--- config.mk ---
export PLATFORM = asap7
export DESIGN_NAME = phrase_sequencer_flat
export DESIGN_NICKNAME = d
export VERILOG_FILES = /design/src/rtl/phrase_sequencer_pkg.sv /design/src/rtl/phrase_sequencer_if.sv /design/src/rtl/phrase_sequencer_tick_gen.sv /design/src/rtl/phrase_sequencer.sv /design/src/flat_wrapper.sv
export SDC_FILE = /design/constraint.sdc
export NUM_CORES = 1
export LEC_CHECK = 0
export BUFFER_PORTS_ARGS = -buffer_cell BUFx4_ASAP7_75t_R
export CAP_MARGIN = 20
export CORE_MARGIN = 1
export CORE_UTILIZATION = 50
export CORNER = TC
export CTS_CLUSTER_SIZE = 20
export DETAILED_ROUTE_END_ITERATION = 6
export PLACE_DENSITY_LB_ADDON = 0.12
export SLEW_MARGIN = 30
export SYNTH_ARGS = -nofsm -noshare
export SYNTH_HDL_FRONTEND = slang
export SYNTH_SLANG_ARGS = --single-unit
--- constraint.sdc ---
# times in ps, capacitances in fF
create_clock -name clk -period 690 [get_ports clk]
set_input_delay 69 -clock clk [delete_from_list [all_inputs] [get_ports clk]]
set_output_delay 69 -clock clk [all_outputs]
set_load 3 [all_outputs]
--- src/rtl/phrase_sequencer_pkg.sv ---
// Shared widths and FSM state encoding for the phrase sequencer.
// Pure declarations; no timing or flow-control behaviour.
package phrase_sequencer_pkg;

  localparam int ROW_W    = 4;
  localparam int CHANNELS = 4;
  localparam int TEMPO_W  = 8;
  localparam int ACC_W    = 34;

  typedef logic [1:0] seq_state_t;

  localparam seq_state_t ST_IDLE    = 2'd0;
  localparam seq_state_t ST_PLAYING = 2'd1;
  localparam seq_state_t ST_PAUSED  = 2'd2;
  localparam seq_state_t ST_DONE    = 2'd3;

endpackage

--- src/rtl/phrase_sequencer_if.sv ---
// Control and playback signals between the control front end and the sequencer.
// Level/pulse signalling only: no backpressure, consumers must take every pulse.
interface phrase_sequencer_if;
  import phrase_sequencer_pkg::*;

  logic                play_enable;
  logic                loop_enable;
  logic                restart;
  logic [TEMPO_W-1:0]  tempo;
  logic [ROW_W-1:0]    last_row;
  logic [CHANNELS-1:0] note_present;

  logic [ROW_W-1:0]    row;
  logic                row_tick;
  logic [CHANNELS-1:0] note_trigger;
  logic                playing;
  logic                phrase_done;

  modport master (
    output play_enable, loop_enable, restart, tempo, last_row, note_present,
    input  row, row_tick, note_trigger, playing, phrase_done
  );

  modport slave (
    input  play_enable, loop_enable, restart, tempo, last_row, note_present,
    output row, row_tick, note_trigger, playing, phrase_done
  );

endinterface

--- src/rtl/phrase_sequencer_tick_gen.sv ---
// Phase accumulator turning BPM into row steps; step is combinational, acc updates on the same edge.
// No backpressure: run gates accumulation, clear zeroes the phase.
module phrase_sequencer_tick_gen
  import phrase_sequencer_pkg::*;
#(
  parameter int CLK_HZ        = 100_000_000,
  parameter int ROWS_PER_BEAT = 4
) (
  input  logic               clk,
  input  logic               rst_active_low,
  input  logic               run,
  input  logic               clear,
  input  logic [TEMPO_W-1:0] tempo,
  output logic               step
);

  // Threshold is clocks-per-minute; adding rows-per-minute each clock gives an exact long-term rate.
  localparam logic [ACC_W-1:0] TICK_TH = ACC_W'(longint'(CLK_HZ) * 64'sd60);
  localparam logic [ACC_W-1:0] RPB     = ACC_W'(ROWS_PER_BEAT);

  logic [ACC_W-1:0] acc;
  logic [ACC_W-1:0] sum;
  logic             wrap;
  logic             active;

  assign active = run && (tempo != '0);
  assign sum    = acc + ({{(ACC_W-TEMPO_W){1'b0}}, tempo} * RPB);
  assign wrap   = (sum >= TICK_TH);
  assign step   = active && wrap;

  always_ff @(posedge clk or negedge rst_active_low) begin
    if (!rst_active_low) begin
      acc <= '0;
    end else if (clear) begin
      acc <= '0;
    end else if (active) begin
      acc <= wrap ? (sum - TICK_TH) : sum;
    end
  end

endmodule

--- src/rtl/phrase_sequencer.sv ---
// Phrase row scheduler: play/pause/loop/restart FSM, row counter and per-channel note triggers.
// Row/row_tick register on the step edge, note_trigger one cycle later; no backpressure.
module phrase_sequencer
  import phrase_sequencer_pkg::*;
#(
  parameter int CLK_HZ        = 100_000_000,
  parameter int ROWS_PER_BEAT = 4
) (
  input  logic               clk,
  input  logic               rst_active_low,
  phrase_sequencer_if.slave  bus
);

  seq_state_t          state;
  seq_state_t          state_nxt;
  logic [ROW_W-1:0]    row_q;
  logic [ROW_W-1:0]    row_nxt;
  logic                tick_nxt;
  logic                done_nxt;
  logic                row_tick_q;
  logic                done_q;
  logic [CHANNELS-1:0] trig_q;
  logic                run;
  logic                clear;
  logic                step;

  // Restart and pause both pre-empt the step, so the accumulator only runs on a clean playing cycle.
  assign run   = (state == ST_PLAYING) && bus.play_enable && !bus.restart;
  assign clear = ((state == ST_IDLE) && bus.play_enable) || ((state != ST_IDLE) && bus.restart);

  phrase_sequencer_tick_gen #(
    .CLK_HZ        (CLK_HZ),
    .ROWS_PER_BEAT (ROWS_PER_BEAT)
  ) u_tick_gen (
    .clk            (clk),
    .rst_active_low (rst_active_low),
    .run            (run),
    .clear          (clear),
    .tempo          (bus.tempo),
    .step           (step)
  );

  always_comb begin
    state_nxt = state;
    row_nxt   = row_q;
    tick_nxt  = 1'b0;
    done_nxt  = 1'b0;
    case (state)
      ST_IDLE: begin
        if (bus.play_enable) begin
          state_nxt = ST_PLAYING;
          row_nxt   = '0;
          tick_nxt  = 1'b1;
        end
      end
      ST_PLAYING: begin
        if (bus.restart) begin
          row_nxt = '0;
          if (bus.play_enable) tick_nxt  = 1'b1;
          else                 state_nxt = ST_PAUSED;
        end else if (!bus.play_enable) begin
          state_nxt = ST_PAUSED;
        end else if (step) begin
          if (row_q < bus.last_row) begin
            row_nxt  = row_q + ROW_W'(1);
            tick_nxt = 1'b1;
          end else if (bus.loop_enable) begin
            row_nxt  = '0;
            tick_nxt = 1'b1;
            done_nxt = 1'b1;
          end else begin
            state_nxt = ST_DONE;
            done_nxt  = 1'b1;
          end
        end
      end
      ST_PAUSED: begin
        if (bus.restart)     row_nxt   = '0;
        if (bus.play_enable) state_nxt = ST_PLAYING;
      end
      ST_DONE: begin
        if (bus.restart) begin
          row_nxt = '0;
          if (bus.play_enable) begin
            state_nxt = ST_PLAYING;
            tick_nxt  = 1'b1;
          end else begin
            state_nxt = ST_PAUSED;
          end
        end else if (!bus.play_enable) begin
          state_nxt = ST_IDLE;
        end
      end
      default: state_nxt = ST_IDLE;
    endcase
  end

  always_ff @(posedge clk or negedge rst_active_low) begin
    if (!rst_active_low) begin
      state      <= ST_IDLE;
      row_q      <= '0;
      row_tick_q <= 1'b0;
      done_q     <= 1'b0;
      trig_q     <= '0;
    end else begin
      state      <= state_nxt;
      row_q      <= row_nxt;
      row_tick_q <= tick_nxt;
      done_q     <= done_nxt;
      // Notes for the row just entered are dropped if playback stops before they sound.
      trig_q     <= (row_tick_q && (state_nxt == ST_PLAYING)) ? bus.note_present : '0;
    end
  end

  assign bus.row          = row_q;
  assign bus.row_tick     = row_tick_q;
  assign bus.phrase_done  = done_q;
  assign bus.note_trigger = trig_q;
  assign bus.playing      = (state == ST_PLAYING);

endmodule

--- src/flat_wrapper.sv ---
// flat-port wrapper written by rule: the top's interface ports become plain ports
module phrase_sequencer_flat import phrase_sequencer_pkg::*;
#(
  parameter int CLK_HZ        = 100_000_000,
  parameter int ROWS_PER_BEAT = 4
)
  (clk, rst_active_low, bus_play_enable, bus_loop_enable, bus_restart, bus_tempo, bus_last_row, bus_note_present, bus_row, bus_row_tick, bus_note_trigger, bus_playing, bus_phrase_done);
  phrase_sequencer_if bus_i ();
  input  logic clk;
  input  logic rst_active_low;
  input wire logic [$bits(bus_i.play_enable)-1:0] bus_play_enable;
  input wire logic [$bits(bus_i.loop_enable)-1:0] bus_loop_enable;
  input wire logic [$bits(bus_i.restart)-1:0] bus_restart;
  input wire logic [$bits(bus_i.tempo)-1:0] bus_tempo;
  input wire logic [$bits(bus_i.last_row)-1:0] bus_last_row;
  input wire logic [$bits(bus_i.note_present)-1:0] bus_note_present;
  output wire logic [$bits(bus_i.row)-1:0] bus_row;
  output wire logic [$bits(bus_i.row_tick)-1:0] bus_row_tick;
  output wire logic [$bits(bus_i.note_trigger)-1:0] bus_note_trigger;
  output wire logic [$bits(bus_i.playing)-1:0] bus_playing;
  output wire logic [$bits(bus_i.phrase_done)-1:0] bus_phrase_done;
  assign bus_i.play_enable = bus_play_enable;
  assign bus_i.loop_enable = bus_loop_enable;
  assign bus_i.restart = bus_restart;
  assign bus_i.tempo = bus_tempo;
  assign bus_i.last_row = bus_last_row;
  assign bus_i.note_present = bus_note_present;
  assign bus_row = bus_i.row;
  assign bus_row_tick = bus_i.row_tick;
  assign bus_note_trigger = bus_i.note_trigger;
  assign bus_playing = bus_i.playing;
  assign bus_phrase_done = bus_i.phrase_done;
  phrase_sequencer #(.CLK_HZ(CLK_HZ), .ROWS_PER_BEAT(ROWS_PER_BEAT)) u_core (.clk(clk), .rst_active_low(rst_active_low), .bus(bus_i));
endmodule
**After elaboration in Yosys (flattened, before gate mapping)**

Index checks and enable logic that the tools add are counted.

- Output and inout bits: 11
- Logic and storage cells: 72
- Register bits: 46
- Input bits: 21

- Reduce and logical (&&, ||, !) cells: 16
- Multiplexer cells: 36
- Magnitude comparators: 2
- Add/sub/neg operators: 3
- Equal/unequal tests: 9

Operator list:

| cell | count |
|---|---|
| $mux 34 | 3 |
| $add 34x10->34 | 1 |
| $ge 34x33->1 const B | 1 |
| $sub 34x33->34 const B | 1 |
| $mux 4 | 8 |
| $mux 2 | 10 |
| $mux 1 | 12 |
| $pmux 4 s3 | 1 |
| $reduce_bool 8->1 | 1 |
| $logic_and 1x1->1 | 7 |
| $pmux 2 s3 | 1 |
| $reduce_and 5->1 | 1 |
| $add 4x1->4 const B | 1 |
| $eq 2x1->1 const B | 2 |
| $eq 2x2->1 const B | 2 |
| $lt 4x4->1 | 1 |
| $ne 4x3->1 const B | 1 |
| $reduce_bool 2->1 | 2 |
| $reduce_or 2->1 | 2 |
| $ne 3x2->1 const B | 1 |
| $ne 3x3->1 const B | 1 |
| $pmux 1 s3 | 1 |
| $logic_not 2->1 | 1 |
| $ne 2x1->1 const B | 1 |
| 3 further kinds | 3 |

**Longest topological paths before layout**

Gate-level depths: netlist of run 1.

- Word-level depth: 12
- Depth in mapped cells: 17
- Gate-level depth less buffers: 15

**Modules after synthesis**

Synthesis of run 1 repeated with hierarchy kept, for this count alone.

- Cells, all modules: 453
- Area, all modules: 58.816 um^2

By module, submodules not included:

| module | times used | seq. area each (um^2) | cells each | area an instance (um^2) |
|---|---|---|---|---|
| phrase_sequencer_tick_gen | 1 | 12.131 | 370 | 47.531 |
| phrase_sequencer | 1 | 4.549 | 83 | 11.285 |

**Worst setup path before layout of run 1**

Ideal clock, no wire load.

- Path type: reg-to-reg
- Start point: register u_core.u_tick_gen.acc[2]
- End point: register u_core.u_tick_gen.acc[30]
- Clock period less this slack: 552.3 ps
- Library setup time: 26.8 ps
- Required time: 663.2 ps
- Cell stages (with the launch flop): 17
- Arrival: 525.5 ps
- Path slack: 137.7 ps
- Buffers on the path: 1
- Cell sequence: DFFASRHQNx1 > INVx1 > AND2x2 > FAx1 > INVx1 > MAJx2 > MAJx2 > AOI21x1 > NOR2x1 > XOR2x2 > AND5x1 > AND4x2 > NOR3x1 > BUFx3 > AOI211x1 > XNOR2x2 > OAI22x1

- Cells in the longest elaborated chain, start to end: 5
- Elaborated cells between the ends (all ways): 6
- Those cells by class: add/sub (2); order compare (1); mux (3)

Ends and longest elaborated chain:

| element | line | text |
|---|---|---|
| from (decl) | phrase_sequencer_tick_gen.sv:21 | `logic [ACC_W-1:0] acc;` |
| from (signal assigned) | phrase_sequencer_tick_gen.sv:37 | `acc <= wrap ? (sum - TICK_TH) : sum;` |
| $add 34x10->34 * | phrase_sequencer_tick_gen.sv:27 | `assign sum = acc + ({{(ACC_W-TEMPO_W){1'b0}}, tempo} * RPB);` |
| $sub 34x33->34 or $ge 34x33->1 (tied branches) | phrase_sequencer_tick_gen.sv:37, phrase_sequencer_tick_gen.sv:28 |  |
| $mux 34 * | phrase_sequencer_tick_gen.sv:37 |  |
| $mux 34 * | phrase_sequencer_tick_gen.sv:36 | `end else if (active) begin` |
| $mux 34 * | phrase_sequencer_tick_gen.sv:34 | `end else if (clear) begin` |

Every way passes the cells marked *; elsewhere a longest branch is shown, timed or not. The select of a mux whose other input is x is not followed.
A chain may end at the register's enable or synchronous reset.

**Final worst setup path of run 1**

- Start point: register u_core.u_tick_gen.acc[2]
- End point: register u_core.u_tick_gen.acc[10]

The elaborated chain is that of the path after synthesis.

==> results of run 1 <==
-- Yosys cell counts (3+ instances only) --
master,n
OR3x1,25
AO22x1,7
BUFx3,3
XNOR2x2,35
OA21x2,18
OR5x1,4
AND2x2,32
NAND2x1,19
AND4x1,6
NOR3x1,6
AND3x1,22
MAJx2,8
INVx1,47
AO21x2,3
AOI211x1,6
BUFx2,16
OA31x2,6
OAI21x1,16
OR4x2,3
OR2x2,8
AO211x2,3
OA211x2,10
DFFASRHQNx1,44
OAI22x1,8
NOR2x1,12
OR4x1,13
XOR2x2,7
AO21x1,29
AO32x1,5
AOI21x1,14
-- per-layer routing --
layer	part of all wire [%]	routed length (µm)	vias up
M1	-	-	1713
M2	37	464	2549
M3	52	653	243
M4	8.2	103	32
M5	2.4	30	0
M6	0	0	0
M7	0	0	-
-- metrics by stage --
stage               power (µW)  instance area, µm²  worst slack [ps]  instances
floorplan                 82.7                62.4               138        501
global placement          90.8                66.6              56.5        594
detailed placement        91.6                66.8              45.6        596
CTS                        140                67.8              61.0        604
global route               144                67.8              40.0        604
finish                     139                67.8              58.4        604
-- layout by cell type, fill, tap and decap left out, types with 10 or more instances in the layout --
cell type    netlist  layout
NAND2x1           19      19
OR3x1             25      25
OR4x1             13      13
DFFASRHQNx1       44      44
INVx1             47      47
AO21x1            29      29
AND3x1            22      22
OAI21x1           16      16
AOI21x1           14      14
BUFx4              0      36
OA211x2           10      10
AND2x2            32      32
TIEHIx1            1      44
NOR2x1            12      12
XNOR2x2           35      35
OA21x2            18      18
-- layout make-up --
cell class / count / area (µm²)
Inverter: 47 / 2.06
Clock buffer: 7 / 0.860
Tie cell: 44 / 1.92
Sequential cell: 44 / 16.7
Multi-Input combinational cell: 346 / 40.2
Timing Repair Buffer: 35 / 3.69
Fill cell: 653 / 50.6
Clock inverter: 1 / 0.0729
Tap cell: 80 / 2.33
-- where the power goes --
group,total (µW),internal (µW),switching [µW],leakage [µW]
Combinational,40.0,17.3,22.7,0.0495
Clock,48.5,23.4,25.1,0.00115
Sequential,50.3,46.5,3.81,0.00635
Total,139,87.2,51.6,0.0569
-- path summary, 6_finish.rpt --
check                                            end  slack, ps                      start  cells past startpoint
max                        u_core.u_tick_gen.acc[10]         58   u_core.u_tick_gen.acc[2]                     16
min                                  u_core.state[0]         24            bus_play_enable                      1
max reg2reg                u_core.u_tick_gen.acc[10]         58   u_core.u_tick_gen.acc[2]                     16
min reg2reg                u_core.u_tick_gen.acc[30]         62  u_core.u_tick_gen.acc[30]                      1
max in group asynchronous   u_core.u_tick_gen.acc[5]        632             rst_active_low                      1
min in group asynchronous  u_core.u_tick_gen.acc[17]         27             rst_active_low                      1
-- flip-flops by register name (all words and copies together) (netlist names) --
register,flops
u_core.bus.row_tick,1
u_core.bus.phrase_done,1
u_core.state,2
u_core.u_tick_gen.acc,32
u_core.bus.note_trigger,4
u_core.bus.row,4
-- kinds of logic (layout without fill, tap and decap cells) --
kind of cell / after synthesis / after routing / share of synthesized area [%]
AOI/OAI and AO/OA: 135 / 135 / 27.7
and+or+nand+nor: 157 / 157 / 24.6
buffers and inverters: 67 / 90 / 6.00
adders and majority gates: 10 / 10 / 2.31
xor gates and xnor gates: 44 / 44 / 11.7
DFF: 44 / 44 / 27.6
other: 1 / 44 / 0.0723
-- critical path, delay by kind of cell, from the launching register on --
kind | cells | cell delay (ps)
and+or+nand+nor | 6 | 245
xor gates and xnor gates | 1 | 35
AOI/OAI and AO/OA | 3 | 100
buffers and inverters | 3 | 72
DFF | 1 | 65
adders and majority gates | 3 | 93
==> summary.md, run 1 <==
| Metric | Value |
|---|---|
| Status | `completed` |
| Routed length per instance | `2.07 µm` |
| H-tree lvl count | `2` |
| Drt pass-1 iters | `3` |
| Die footprint | `169 µm²` |
| Dpl hpwl | `962 µm` |
| Setup CP Type | `reg -> reg` |
| Top Usage Layer GRT | `M2` |
| Crit path cell chain | `INVx1, AND2x2, FAx1, INVx1, MAJx2, MAJx2, AOI21x1, NOR3x1, OR5x1, NOR3x1, AND4x2, NOR3x1, BUFx3, XNOR2x2, AO21x1, OA21x2` |
| Routed Antenna Nets | `0` |
| Setup Skew | `4.10 ps` |
| CTS tree | `done` |
| Worst hold path class | `in -> reg` |
| Ratio of cells with drive above 1 in the final layout | `35.5%` |
| Pin count of the biggest net entering global routing | `45` |
| Critical Path RT | `731 ps` |
| Synth Warn # | `1` |
| Layout area overhead | `12.0%` |
| Hold Worst Slack | `23.5 ps` |
| Slew @ Worst Pin | `130 ps` |
| Max-cap viol count | `0` |
| Post-synthesis sequential area ratio | `27.6%` |
| CP most frequent cell | `NOR3x1` |
| Starting DRT DRC Count | `68` |
| CTS buffer count | `5` |
| Yosys top cell area share | `27.6%` |
| Synth area leader | `DFFASRHQNx1` |
| Hold buffer count at cts | `0` |
| Crit path arrival time | `673 ps` |
| Vias in the first global route | `4288` |
| Setup crit end kind | `flip-flop` |
| Slew Viols, Final | `0` |
| # DRC | `0` |
| Die span in y | `13.0 µm` |
| Async SR Flop Fraction | `100%` |
| Fin crit share | `91.5%` |
| Sink Count | `44` |
| Startpoint types | `flip-flop` |
| Worst-path fanout max | `12` |
| CP max stage cell | `DFFASRHQNx1` |
| Initial Utilization | `51.1%` |
| Die W | `13.0 µm` |
| LEAKAGE | `0.0569 µW` |
| M3 usage | `20.3%` |
| FP Rows | `40` |
| Slew margin rel. | `59.3%` |
| M4 usage | `1.82%` |
| Final Hold Vio Count | `0` |
| Top FF cell, synth | `DFFASRHQNx1` |
| Util after Layout | `57.3%` |
| Antenna fix cells | `0` |
| Post-CTS setup buffer count | `0` |
| TNS Setup | `0 ps` |
| GRT Residual Overflow | `0` |
| Layout Nets | `545` |
| Synth Cell Area | `60.5 µm²` |
| Fmax | `1580 MHz` |
| Area of the core | `118 µm²` |
| GP Congestion | `0.558` |
| Synth cell types | `46` |
| GRT Total Usage | `9.33%` |
| Final setup violation count | `0` |
| Post-Syn Instances | `458` |
| Io pins | `32` |
| Setup repair after global routing missed its margin | `false` |
| Total Wirelength | `1250 µm` |
| Maximum resistive drop on vdd | `1380 µV` |
| Clock Path Buffers | `2` |
| Via count | `4537` |
| Cts repair resizes | `0` |
| Global-route wire length before repair | `2030 µm` |
| PortBufs | `31` |
| Worst-path clk slew | `27 ps` |
| Number of vias per cell | `7.51` |
| CP max stage delay | `65 ps` |
| Clock root cell | `BUFx4` |
| Syn Area/Cell | `0.132 µm²` |
| Tmin final | `632 ps` |
| GR Util M2 | `20.7%` |
| Register bit total from synthesis | `44` |
| Largest cells by area after synthesis | `DFFASRHQNx1, XNOR2x2, AND2x2` |
| Power density over the cells | `2050 nW/µm²` |
| Clk Latency, worst-skew pair | `58 ps` |
(Power assumes the default switching activity.)
==> inputs of run 2 (changes only) <==
--- a/config.mk
+++ b/config.mk
@@ -13,6 +13,7 @@
 export CTS_CLUSTER_SIZE = 20
 export DETAILED_ROUTE_END_ITERATION = 6
 export PLACE_DENSITY_LB_ADDON = 0.12
+export REMOVE_ABC_BUFFERS = 1
 export SLEW_MARGIN = 30
 export SYNTH_ARGS = -nofsm -noshare
 export SYNTH_HDL_FRONTEND = slang
==> run 2 against run 1 <==
Critical path type unchanged; highest routed layer unchanged; clock-buffer cell count shrank 2; first-iteration DRC count is 84% higher; cell area decreased by 0.30%.
==> summary.md, run 2 (synthesis results as in run 1) <==
| Metric | Value |
|---|---|
| H-tree lvl count | `2` |
| Dpl cells | `596` |
| Biggest register | `u_core.u_tick_gen.acc` |
| Startpoint types | `flip-flop` |
| Fin crit share | `91.9%` |
| Via count | `4517` |
| FP Rows | `40` |
| Worst-path clk slew | `30 ps` |
| Hold buffer count at cts | `0` |
| Power density over the cells | `1990 nW/µm²` |
| Slew margin rel. | `58.7%` |
| Setup Skew | `4.48 ps` |
| Setup repair after global routing missed its margin | `false` |
| Dpl hpwl | `970 µm` |
| Cts repair resizes | `0` |
| Pin count of the biggest net entering global routing | `45` |
| # DRC | `0` |
| Non-filler cells, final | `604` |
| Status | `completed` |
| Most frequent cells in the layout | `INVx1, DFFASRHQNx1, TIEHIx1, BUFx4, XNOR2x2` |
| Die footprint | `169 µm²` |
| Sequential power share | `37.5%` |
| Io pins | `32` |
| CTS tree | `done` |
| Setup crit end kind | `flip-flop` |
| Initial Utilization | `51.1%` |
| Final Hold Vio Count | `0` |
| Fmax | `1580 MHz` |
| Hold Worst Slack | `19.1 ps` |
| GP Congestion | `0.579` |
| PortBufs | `31` |
| Pint | `79.3 µW` |
| Post-CTS setup buffer count | `0` |
| Routed Antenna Nets | `0` |
| GRT Residual Overflow | `0` |
| Die W | `13.0 µm` |
| GRT Total Usage | `9.40%` |
| Die span in y | `13.0 µm` |
| Clk Latency, worst-skew pair | `60 ps` |
| Setup CP Type | `reg -> reg` |
| Number of flip-flops in the largest register | `32` |
| Vias in the first global route | `4298` |
| Crit path arrival time | `675 ps` |
| Number of vias per cell | `7.48` |
| Tmin final | `634 ps` |
| Global-route wire length before repair | `2040 µm` |
| Slew @ Worst Pin | `132 ps` |
| Slew Viols, Final | `0` |
| Total Wirelength | `1250 µm` |
| Most common library cell in the layout ignoring fill and taps | `INVx1` |
| Maximum resistive drop on vdd | `1230 µV` |
| Worst-path fanout max | `12` |
| Worst hold path class | `in -> reg` |
| Final setup violation count | `0` |
| Area of the core | `118 µm²` |
| Max-cap viol count | `0` |
| Layout area overhead | `11.7%` |
| Routed length per instance | `2.06 µm` |
| Layout Nets | `545` |
| Placed cell area | `66.8 µm²` |
| Sw Ratio | `41.0%` |
| Clock Path Buffers | `2` |
| TNS Setup | `0 ps` |
| Ratio of cells with drive above 1 in the final layout | `35.5%` |
| CTS buffer count | `5` |
| Antenna fix cells | `0` |
| Util after Layout | `57.1%` |
| LEAKAGE | `0.0565 µW` |
| Sink Count | `44` |
| Fin area | `67.6 µm²` |
| Combinational Power Share | `29.5%` |
| Clock power frac | `33.0%` |
| Starting DRT DRC Count | `125` |
| Drt pass-1 iters | `3` |
| Switching pwr | `55.1 µW` |
| Critical Path RT | `730 ps` |
| Clock root cell | `BUFx4` |
-- run 2: layout make-up --
cell class	count	area, µm²
clock buffer	5	0.510
multi-input combinational	346	40.2
sequential	44	16.7
inverter	47	2.06
timing repair buffer	35	3.63
clock inverter	3	0.277
fill	668	50.8
tie	44	1.92
tap	80	2.33
-- run 2: final timing paths --
| check | start | endpoint | slack [ps] | cells after the start |
|---|---|---|---|---|
| min in group asynchronous | rst_active_low | u_core.u_tick_gen.acc[16] | 23 | 1 |
| setup / recovery | u_core.u_tick_gen.acc[2] | u_core.u_tick_gen.acc[30] | 56 | 17 |
| hold / removal | bus_play_enable | u_core.state[0] | 19 | 1 |
| setup reg to reg | u_core.u_tick_gen.acc[2] | u_core.u_tick_gen.acc[30] | 56 | 17 |
| max in group asynchronous | rst_active_low | u_core.u_tick_gen.acc[29] | 635 | 1 |
| hold reg to reg | u_core.u_tick_gen.acc[30] | u_core.u_tick_gen.acc[30] | 63 | 1 |
-- run 2: stage by stage --
| stage | setup WS (ps) | total power, µW |
|---|---|---|
| 3_3_place_gp | 48.5 | 90.7 |
| 2_1_floorplan | 76.4 | 80.2 |
| 3_5_place_dp | 42.7 | 91.5 |
| 4_1_cts | 60.9 | 135 |
| 6_report | 55.7 | 134 |
| 5_1_grt | 30.4 | 140 |
-- run 2: layer usage --
metal  global-route usage [%]  wire length [µm]  up-vias
M2                       21.1               474     2562
M5                       2.03                26        0
M6                          0                 0        0
M4                       3.16               106       30
M3                       19.5               639      211
M1                          -                 -     1714
M7                          0                 0        -
-- run 2: critical path, stage by stage, from the launching register on --
cell	delay (ps)
DFFASRHQNx1	65
INVx1	17
AND2x2	24
FAx1	28
INVx1	17
MAJx2	30
MAJx2	33
AOI21x1	54
BUFx3	45
XNOR2x2	29
AO32x1	38
AO21x1	28
AND4x2	43
NOR3x1	45
BUFx3	40
AOI211x1	18
XNOR2x2	38
OAI22x1	14
-- run 2: power groups by stage --
stage	sequential (µW)	clock (µW)	combinational, µW
final	50.4	44.4	39.6
after detailed placement	51.9	0	39.6
after floorplan	51.3	0	28.9
after CTS	50.4	45.1	39.7
after global placement	51.9	0	38.9
after global routing	50.6	47.5	42.0
==> inputs of run 3 (changes only) <==
==> constraint.sdc (replaced) <==
# times in ps, capacitances in fF
create_clock -name clk -period 690 [get_ports clk]
set_input_delay 103.5 -clock clk [delete_from_list [all_inputs] [get_ports clk]]
set_output_delay 103.5 -clock clk [all_outputs]
set_load 3 [all_outputs]
==> run 3 against run 2 <==
Die area unchanged; hold slack improved by 36 ps; critical endpoint unchanged; largest power group unchanged; sequential share of layout area decreased by 0.064 points; highest routed layer unchanged.
==> summary.md, run 3 (synthesis results as in run 1) <==
| Metric | Value |
|---|---|
| Crit path cell chain | `INVx1, AND2x2, FAx1, INVx1, MAJx2, MAJx2, AOI21x1, BUFx3, XNOR2x2, AO32x1, AO21x1, AND4x2, NOR3x1, BUFx3, AOI211x1, XNOR2x2, OAI22x1` |
| Setup repair after global routing missed its margin | `false` |
| Layout Nets | `547` |
| GRT Residual Overflow | `0` |
| Global-route wire length before repair | `1990 µm` |
| Fin area | `67.8 µm²` |
| GR Util M2 | `21.0%` |
| Via count | `4476` |
| Fin crit share | `91.5%` |
| Die footprint | `169 µm²` |
| Clock Path Buffers | `2` |
| FP Rows | `40` |
| Setup CP Type | `reg -> reg` |
| CP max stage delay | `65 ps` |
| Worst-path clk slew | `30 ps` |
| Post-CTS setup buffer count | `0` |
| Setup crit end kind | `flip-flop` |
| Maximum resistive drop on vdd | `922 µV` |
| Number of flip-flops in the largest register | `32` |
| Crit path arrival time | `670 ps` |
| Util after Layout | `57.2%` |
| Worst hold path class | `in -> reg` |
| Most common library cell in the layout ignoring fill and taps | `INVx1` |
| Most frequent cells in the layout | `INVx1, DFFASRHQNx1, TIEHIx1, BUFx4, XNOR2x2` |
| PortBufs | `31` |
| # DRC | `0` |
| Overall power | `134 µW` |
| M4 usage | `1.72%` |
| Die span in y | `13.0 µm` |
| Io pins | `32` |
| H-tree lvl count | `2` |
| Slew @ Worst Pin | `132 ps` |
| Area of the core | `118 µm²` |
| Die W | `13.0 µm` |
| CTS buffer count | `5` |
| Buffers & Inverters on Critical Path | `4` |
| CTS tree | `done` |
| Starting DRT DRC Count | `136` |
| Layout area overhead | `11.9%` |
| Power density over the cells | `1980 nW/µm²` |
| Startpoint types | `flip-flop` |
| Hold buffer count at cts | `0` |
| Cts repair resizes | `0` |
| Tmin final | `632 ps` |
| Drt pass-1 iters | `3` |
| Slew margin rel. | `58.8%` |
| CP max stage cell | `DFFASRHQNx1` |
| Biggest register | `u_core.u_tick_gen.acc` |
| Clock root cell | `BUFx4` |
| Max-cap viol count | `0` |
| Critical Path RT | `729 ps` |
| Antenna fix cells | `0` |
| Top Usage Layer GRT | `M2` |
| Worst-path fanout max | `11` |
| Placed cell area | `67.0 µm²` |
| Number of vias per cell | `7.39` |
| Sink Count | `44` |
| Routed length per instance | `2.05 µm` |
| Vias in the first global route | `4151` |
| Status | `completed` |
| Pin count of the biggest net entering global routing | `45` |
| Setup Skew | `4.40 ps` |
| Slew Viols, Final | `0` |
| GP Congestion | `0.591` |
| Total Wirelength | `1240 µm` |
| CP top delay family | `compound AO/OA/AOI/OAI gates` |
| Routed Antenna Nets | `0` |
| Final setup violation count | `0` |
| Dpl hpwl | `974 µm` |
| Clk Latency, worst-skew pair | `60 ps` |
| M3 usage | `19.8%` |
| Final Hold Vio Count | `0` |
| Fmax | `1580 MHz` |
| TNS Setup | `0 ps` |
| Ratio of cells with drive above 1 in the final layout | `35.7%` |
| Initial Utilization | `51.1%` |
| LEAKAGE | `0.0569 µW` |
| GRT Total Usage | `9.12%` |
## run 3: cell count changes in the layout (fill, tap and decap cells not counted)
cell / delta
INVx4: +1
INVx6: +1
BUFx3: +2
INVx5: -2
## run 3: final cells by class
type,instances,area (µm²)
inverter,47,2.06
multi-input combinational,346,40.2
tie,44,1.92
clock buffer,5,0.510
sequential,44,16.7
timing repair buffer,37,3.81
tap,80,2.33
clock inverter,3,0.277
fill,672,50.6
## run 3: worst paths after layout
check / start / end / slack, ps / cells past startpoint
max reg2reg: u_core.u_tick_gen.acc[2] / u_core.u_tick_gen.acc[30] / 58 / 17
max in group asynchronous: rst_active_low / u_core.u_tick_gen.acc[2] / 599 / 1
min in group asynchronous: rst_active_low / u_core.u_tick_gen.acc[14] / 60 / 1
max: u_core.u_tick_gen.acc[2] / u_core.u_tick_gen.acc[30] / 58 / 17
min: bus_play_enable / u_core.state[0] / 55 / 1
min reg2reg: u_core.u_tick_gen.acc[30] / u_core.u_tick_gen.acc[30] / 65 / 1
## run 3: report_power, final
group          switching, µW  total (µW)  internal [µW]
registers               3.85        50.3           46.4
logic                   22.5        39.8           17.3
clock network           28.5        44.1           15.6
## run 3: metal layers
metal	share of wire [%]	wire [µm]
M7	0	0
M4	7.3	91
M3	53	656
M6	0	0
M5	1.6	20
M2	38	475
## run 3: metrics by stage
step / setup WS [ps] / hold slack, ps / instances
2_1_floorplan: 47.8 / 58.1 / 481
3_3_place_gp: 20.5 / 64.0 / 596
3_5_place_dp: 14.5 / 63.1 / 598
4_1_cts: 63.6 / 53.4 / 606
5_1_grt: 40.0 / 52.1 / 606
6_report: 58.5 / 55.0 / 606
## run 3: worst reg2reg max path, stage delays in order, from the launching register on
cell and delay, ps:
DFFASRHQNx1 65, INVx1 17, AND2x2 25, FAx1 28, INVx1 16, MAJx2 30
MAJx2 33, AOI21x1 52, BUFx3 46, XNOR2x2 29, AO32x1 38, AO21x1 29
AND4x2 43, NOR3x1 46, BUFx3 43, AOI211x1 19, XNOR2x2 38, OAI22x1 13
